`config.mk`:
```
export PLATFORM = asap7
export DESIGN_NAME = fetch_pc_queue_flat
export DESIGN_NICKNAME = d
export VERILOG_FILES = /design/src/rtl/fetch_pc_queue_if.sv /design/src/rtl/fetch_pc_queue.sv /design/src/flat_wrapper.sv
export SDC_FILE = /design/constraint.sdc
export NUM_CORES = 1
export LEC_CHECK = 0
export BUFFER_PORTS_ARGS = -buffer_cell BUFx2_ASAP7_75t_R
export CORE_MARGIN = 0.75
export CORE_UTILIZATION = 40
export CORNER = WC
export CTS_BUF_LIST = BUFx16f_ASAP7_75t_R
export CTS_CLUSTER_DIAMETER = 5
export DETAILED_ROUTE_END_ITERATION = 10
export PLACE_DENSITY = 0.66
export SETUP_SLACK_MARGIN = 5.0
export SLEW_MARGIN = 0
export SYNTH_ARGS = -nofsm -noshare
export SYNTH_HDL_FRONTEND = slang
export SYNTH_SLANG_ARGS = --single-unit
```
`constraint.sdc`:
```
# times in ps, capacitances in fF
create_clock -name clock -period 890 [get_ports clock]
set_clock_uncertainty 20 [all_clocks]
set_input_delay 178 -clock clock [delete_from_list [all_inputs] [get_ports clock]]
set_output_delay 178 -clock clock [all_outputs]
set_load 2 [all_outputs]
```
`src/rtl/fetch_pc_queue_if.sv`:
```
// Fetch PC queue bus: control inputs from the branch/ALU logic and the
// valid/ready PC output toward decode.
// master = fetch unit side, slave = branch logic + decode side.
`timescale 1ns/1ps
interface fetch_pc_queue_if #(
    parameter int unsigned ADDR_W = 32,
    parameter int unsigned QDEPTH = 4
);
    localparam int unsigned CNT_W = $clog2(QDEPTH) + 1;

    logic              stall;
    logic              B;
    logic              bne;
    logic              Z;
    logic [ADDR_W-1:0] B_addr;
    logic              J;
    logic [ADDR_W-1:0] J_addr;
    logic              out_valid;
    logic              out_ready;
    logic [ADDR_W-1:0] addr;
    logic [CNT_W-1:0]  count;
    logic              redirect;
    logic              misalign;

    modport master (
        input  stall, B, bne, Z, B_addr, J, J_addr, out_ready,
        output out_valid, addr, count, redirect, misalign
    );

    modport slave (
        output stall, B, bne, Z, B_addr, J, J_addr, out_ready,
        input  out_valid, addr, count, redirect, misalign
    );
endinterface

```
`src/rtl/fetch_pc_queue.sv`:
```
// Fetch PC generator with a small output FIFO.
// Produces sequential PCs, resolves BEQ/BNE on Z and unconditional jumps,
// and buffers fetched PCs so decode can back-pressure with valid/ready.
// Optional build macro FETCH_MISALIGN_TRAP_EN: a redirect to a target with
// nonzero low alignment bits is dropped and flagged on misalign instead of
// being silently aligned.
`timescale 1ns/1ps
module fetch_pc_queue #(
    parameter int unsigned       ADDR_W      = 32,
    parameter logic [ADDR_W-1:0] RESET_PC    = '0,
    parameter int unsigned       INSTR_BYTES = 4,
    parameter int unsigned       QDEPTH      = 4
) (
    input  logic             clock,
    input  logic             reset,
    fetch_pc_queue_if.master bus
);
    localparam int unsigned PTR_W = $clog2(QDEPTH);
    localparam int unsigned CNT_W = PTR_W + 1;
    localparam logic [ADDR_W-1:0] LOW_MASK = ADDR_W'(INSTR_BYTES - 1);
    localparam logic [ADDR_W-1:0] PC_INC   = ADDR_W'(INSTR_BYTES);
    localparam logic [CNT_W-1:0]  FULL_CNT = CNT_W'(QDEPTH);

    logic [ADDR_W-1:0] pc;
    logic [ADDR_W-1:0] mem [QDEPTH];
    logic [PTR_W-1:0]  wr_ptr;
    logic [PTR_W-1:0]  rd_ptr;
    logic [CNT_W-1:0]  cnt;
    logic              redirect_q;

    logic              br_taken;
    logic              redirect_req;
    logic [ADDR_W-1:0] target;
    logic              take;
    logic              valid;
    logic              full;
    logic              do_pop;
    logic              do_enq;

`ifdef FETCH_MISALIGN_TRAP_EN
    logic              trap;
    logic              misalign_q;
`endif

    // Redirect resolution and FIFO push/pop decisions for this edge.
    // NOTE: every always_comb output gets a default first so no latch is inferred.
    always_comb begin
        br_taken     = bus.B & (bus.bne ? ~bus.Z : bus.Z);
        redirect_req = bus.J | br_taken;
        target       = bus.J ? bus.J_addr : bus.B_addr;
`ifdef FETCH_MISALIGN_TRAP_EN
        trap         = redirect_req & (|(target & LOW_MASK));
        take         = redirect_req & ~trap;
`else
        take         = redirect_req;
`endif
        valid  = (cnt != '0);
        full   = (cnt == FULL_CNT);
        // A flush discards the head, so it is never also popped.
        do_pop = valid & bus.out_ready & ~take;
        // A full FIFO still accepts a new PC when the head leaves this edge.
        do_enq = ~take & ~bus.stall & (~full | do_pop);
    end

    // PC, FIFO pointers/occupancy and the redirect pulse.
    // NOTE: sequential state uses non-blocking assignments only.
    always_ff @(posedge clock or negedge reset) begin
        if (!reset) begin
            pc         <= RESET_PC;
            wr_ptr     <= '0;
            rd_ptr     <= '0;
            cnt        <= '0;
            redirect_q <= 1'b0;
        end else begin
            redirect_q <= take;
            if (take) begin
                pc     <= target & ~LOW_MASK;
                wr_ptr <= '0;
                rd_ptr <= '0;
                cnt    <= '0;
            end else begin
                if (do_enq) begin
                    wr_ptr <= wr_ptr + PTR_W'(1);
                    pc     <= pc + PC_INC;
                end
                if (do_pop) begin
                    rd_ptr <= rd_ptr + PTR_W'(1);
                end
                unique case ({do_enq, do_pop})
                    2'b10:   cnt <= cnt + CNT_W'(1);
                    2'b01:   cnt <= cnt - CNT_W'(1);
                    default: cnt <= cnt;
                endcase
            end
        end
    end

    // FIFO storage write.
    // NOTE: storage has no reset; cnt gates everything read from it.
    always_ff @(posedge clock) begin
        if (do_enq) begin
            mem[wr_ptr] <= pc;
        end
    end

`ifdef FETCH_MISALIGN_TRAP_EN
    // One-cycle pulse flagging a dropped misaligned redirect.
    always_ff @(posedge clock or negedge reset) begin
        if (!reset) begin
            misalign_q <= 1'b0;
        end else begin
            misalign_q <= trap;
        end
    end
    assign bus.misalign = misalign_q;
`else
    assign bus.misalign = 1'b0;
`endif

    assign bus.out_valid = valid;
    assign bus.addr      = valid ? mem[rd_ptr] : '0;
    assign bus.count     = cnt;
    assign bus.redirect  = redirect_q;

endmodule

```
`src/flat_wrapper.sv`:
```
// flat-port wrapper written by rule: the top's interface ports become plain ports
module fetch_pc_queue_flat 
#(
    parameter int unsigned       ADDR_W      = 32,
    parameter logic [ADDR_W-1:0] RESET_PC    = '0,
    parameter int unsigned       INSTR_BYTES = 4,
    parameter int unsigned       QDEPTH      = 4
)
  (clock, reset, bus_stall, bus_B, bus_bne, bus_Z, bus_B_addr, bus_J, bus_J_addr, bus_out_ready, bus_out_valid, bus_addr, bus_count, bus_redirect, bus_misalign);
  fetch_pc_queue_if #(.ADDR_W(ADDR_W), .QDEPTH(QDEPTH)) bus_i ();
  input  logic clock;
  input  logic reset;
  input wire logic [$bits(bus_i.stall)-1:0] bus_stall;
  input wire logic [$bits(bus_i.B)-1:0] bus_B;
  input wire logic [$bits(bus_i.bne)-1:0] bus_bne;
  input wire logic [$bits(bus_i.Z)-1:0] bus_Z;
  input wire logic [$bits(bus_i.B_addr)-1:0] bus_B_addr;
  input wire logic [$bits(bus_i.J)-1:0] bus_J;
  input wire logic [$bits(bus_i.J_addr)-1:0] bus_J_addr;
  input wire logic [$bits(bus_i.out_ready)-1:0] bus_out_ready;
  output wire logic [$bits(bus_i.out_valid)-1:0] bus_out_valid;
  output wire logic [$bits(bus_i.addr)-1:0] bus_addr;
  output wire logic [$bits(bus_i.count)-1:0] bus_count;
  output wire logic [$bits(bus_i.redirect)-1:0] bus_redirect;
  output wire logic [$bits(bus_i.misalign)-1:0] bus_misalign;
  assign bus_i.stall = bus_stall;
  assign bus_i.B = bus_B;
  assign bus_i.bne = bus_bne;
  assign bus_i.Z = bus_Z;
  assign bus_i.B_addr = bus_B_addr;
  assign bus_i.J = bus_J;
  assign bus_i.J_addr = bus_J_addr;
  assign bus_i.out_ready = bus_out_ready;
  assign bus_out_valid = bus_i.out_valid;
  assign bus_addr = bus_i.addr;
  assign bus_count = bus_i.count;
  assign bus_redirect = bus_i.redirect;
  assign bus_misalign = bus_i.misalign;
  fetch_pc_queue #(.ADDR_W(ADDR_W), .RESET_PC(RESET_PC), .INSTR_BYTES(INSTR_BYTES), .QDEPTH(QDEPTH)) u_core (.clock(clock), .reset(reset), .bus(bus_i));
endmodule
```
==> results_dict.tcl <==
set metrics [dict create \
    status "completed" \
    overflow 0 \
    ys_seq_elements 158 \
    synth-compound-area-share_pct 26.1 \
    nets 1099 \
    clk_latency_ps 85 \
    relSlewSlack_pct 18.8 \
    synth_comb_area_leader "compound AO/OA/AOI/OAI gates" \
    cts_setup_buffers 0 \
    startpoint_type "flip-flop" \
    yosys_warnings 1 \
    drive_above_1_share_pct 42.9 \
    rows 64 \
    die_width_um 19.0 \
    clk_pin_slew_ps 18 \
    htreeDepth 4 \
    seqPwrFrac_pct 45.0 \
    layout_commonest_cell "NAND2x1" \
    dpl.hpwl_um 1550 \
    area_growth_pct 13.0 \
    tritoncts "built" \
    cts-root-buf "BUFx16f" \
    intPower_mw 0.407 \
    p_per_area_nw_per_um2 4150 \
    fin_crit_ps 747 \
    die_y_um 19.0 \
    final_max_slew_viol_count 0 \
    drc 0 \
    grt_max_degree 61 \
    dp.cells 1136 \
    grt_pass1_vias 7485 \
    combPwrFrac_pct 21.5 \
    place_congestion 0.524 \
    synth_cell_types 32 \
    critPathKind "reg -> out" \
    core-area_um2 301 \
    yosys.area_share.simple_pct 22.6 \
    grt_pass1_wl_um 3670 \
    synthXorXnorAreaFrac_pct 2.63 \
    cts.sinks 158 \
    vias_per_cell 6.88 \
    finalSetupViolCount 0 \
    yosys.area_share.adder_pct 0 \
    total_power_mw 0.571 \
    numCtsBuffers 17 \
    io_buffers 102 \
    clkPwrFrac_pct 33.4 \
    worst_pin_slew_ps 260 \
    finalHoldViolations 0 \
    stdcell_count 1168 \
    finalWirelength_um 2290 \
    vias 8039 \
    n_antenna_cell 0 \
    drv_cap 0 \
    p_leak_nw 1610 \
    finalSetupTns_ps 0 \
    post_drt_wl_per_cell_um 1.96 \
    track_usage_pct 7.90 \
    final_cell_mix "NAND2x1 (130), DFFHQNx1 (120), BUFx2 (110), AND2x2 (107), OA21x2 (95)" \
    cp-end-kind "output pin" \
    synth.cell_area_um2 122 \
    ys_seq_area_share_pct 40.5 \
    initial_core_util_pct 40.5 \
    critPathArrivalTime_ps 549 \
    grt_setup_unrepaired "no" \
    cts_resized 0 \
    clock_path_buffers 2 \
    synth_cells 941 \
    max-vdd-ir-drop_v 0.00185 \
    swShare_pct 28.5 \
    cp.required_ps 692 \
    critPathMaxFanout 32 \
    timing.final.crit_share_pct 84.0 \
    die_area_um2 360 \
    drtIter0Drc 156 \
    max_clock_freq_ghz 1.34 \
    worstHoldPathType "reg -> reg" \
    net-switching-power_mw 0.163 \
    pin_count 110 \
    antenna_left 0 \
    hold_buffers 0 \
    avgSynthCellArea_um2 0.130 \
    drtPass1Iterations 4 \
]
-- routing by layer --
| layer | up-vias | track usage, % | wire, um |
|---|---|---|---|
| M1 | 3263 | - | - |
| M2 | 4364 | 19.5 | 1020 |
| M3 | 355 | 15.3 | 1070 |
| M4 | 57 | 1.97 | 154 |
| M5 | 0 | 1.77 | 41 |
| M6 | 0 | 0 | 0 |
| M7 | - | 0 | 0 |
-- power groups by stage --
| stage | Sequential [mW] | Combinational, mW | Clock, mW |
|---|---|---|---|
| after floorplan | 0.252 | 0.113 | 0 |
| after global placement | 0.261 | 0.123 | 0 |
| after detailed placement | 0.262 | 0.123 | 0 |
| after CTS | 0.257 | 0.124 | 0.193 |
| after global routing | 0.260 | 0.131 | 0.199 |
| final | 0.257 | 0.123 | 0.191 |
-- flip-flops by register name, indices dropped and copies added, names as in the netlist --
signal	flops
u_core.bus.redirect	1
u_core.mem	120
u_core.bus.count	3
u_core.wr_ptr	2
u_core.rd_ptr	2
u_core.pc	30
-- worst paths after layout --
| kind | startpoint | slack [ps] | depth (start not counted) | to |
|---|---|---|---|---|
| max in group asynchronous | reset | 662 | 1 | u_core.pc[28] |
| min reg2reg | u_core.mem[2][23] | 59 | 1 | u_core.mem[2][23] |
| max reg2reg | u_core.pc[2] | 297 | 5 | u_core.pc[19] |
| min in group asynchronous | reset | 127 | 1 | u_core.pc[4] |
| max | u_core.rd_ptr[0] | 143 | 5 | bus_addr[11] |
| min | u_core.mem[2][23] | 59 | 1 | u_core.mem[2][23] |
-- critical path, stage by stage, from the launching register on --
cell and delay [ps]:
DFFASRHQNx1 181, BUFx3 118, NAND2x1 25, OA211x2 57, OA21x2 38, BUFx2 34
-- through the flow --
stage / cell area, um^2 / utilization (%) / hold WS, ps / worst slack (ps)
6_report: 138 / 45.7 / 58.5 / 143
3_5_place_dp: 130 / 43.0 / 59.5 / 234
3_3_place_gp: 130 / 43.0 / 58.6 / 235
4_1_cts: 138 / 45.7 / 59.5 / 140
5_1_grt: 138 / 45.7 / 61.6 / 121
2_1_floorplan: 124 / - / 56.7 / 330
-- cell type report --
| cell class | instances | area [um^2] |
|---|---|---|
| Timing Repair Buffer | 119 | 8.98 |
| Tap cell | 128 | 3.73 |
| Multi-Input combinational cell | 619 | 62.5 |
| Fill cell | 1507 | 164 |
| Tie cell | 41 | 1.79 |
| Clock inverter | 15 | 2.83 |
| Inverter | 71 | 3.12 |
| Sequential cell | 158 | 49.4 |
| Clock buffer | 17 | 5.45 |
-- cell usage after synthesis --
| cell | instances | share of area (%) |
|---|---|---|
| OA21x2 | 95 | 7.9 |
| AOI21x1 | 63 | 6.0 |
| OAI21x1 | 13 | 1.2 |
| AND4x1 | 7 | 0.59 |
| AO22x1 | 3 | 0.32 |
| AND3x1 | 10 | 0.72 |
| BUFx4f | 1 | 0.096 |
| AOI221x1 | 1 | 0.17 |
| OA31x2 | 1 | 0.18 |
| XOR2x2 | 13 | 1.7 |
| AO31x2 | 1 | 0.19 |
| XNOR2x2 | 7 | 0.92 |
| OA211x2 | 64 | 6.1 |
| OR4x1 | 17 | 1.4 |
| AO21x1 | 49 | 3.5 |
| NOR3x1 | 3 | 0.39 |
| BUFx2 | 87 | 5.2 |
| DFFHQNx1 | 120 | 29 |
| NAND3x1 | 1 | 0.13 |
| NOR2x1 | 3 | 0.22 |
| INVx1 | 71 | 2.5 |
| OR3x1 | 18 | 1.3 |
| BUFx3 | 1 | 0.072 |
| BUFx6f | 2 | 0.24 |
| OR5x1 | 4 | 0.38 |
| DFFASRHQNx1 | 38 | 12 |
| TIEHIx1 | 1 | 0.036 |
| AND2x2 | 107 | 7.7 |
| AO221x1 | 3 | 0.36 |
| NAND2x1 | 130 | 9.3 |
| TIELOx1 | 1 | 0.036 |
| OR2x2 | 6 | 0.43 |
-- cell families after synthesis --
family,after synthesis
AOI/OAI and AO/OA,293
xor gates and xnor gates,20
buffers and inverters,162
DFF,158
other,2
and+or+nand+nor,306
(Power assumes the default switching activity.)
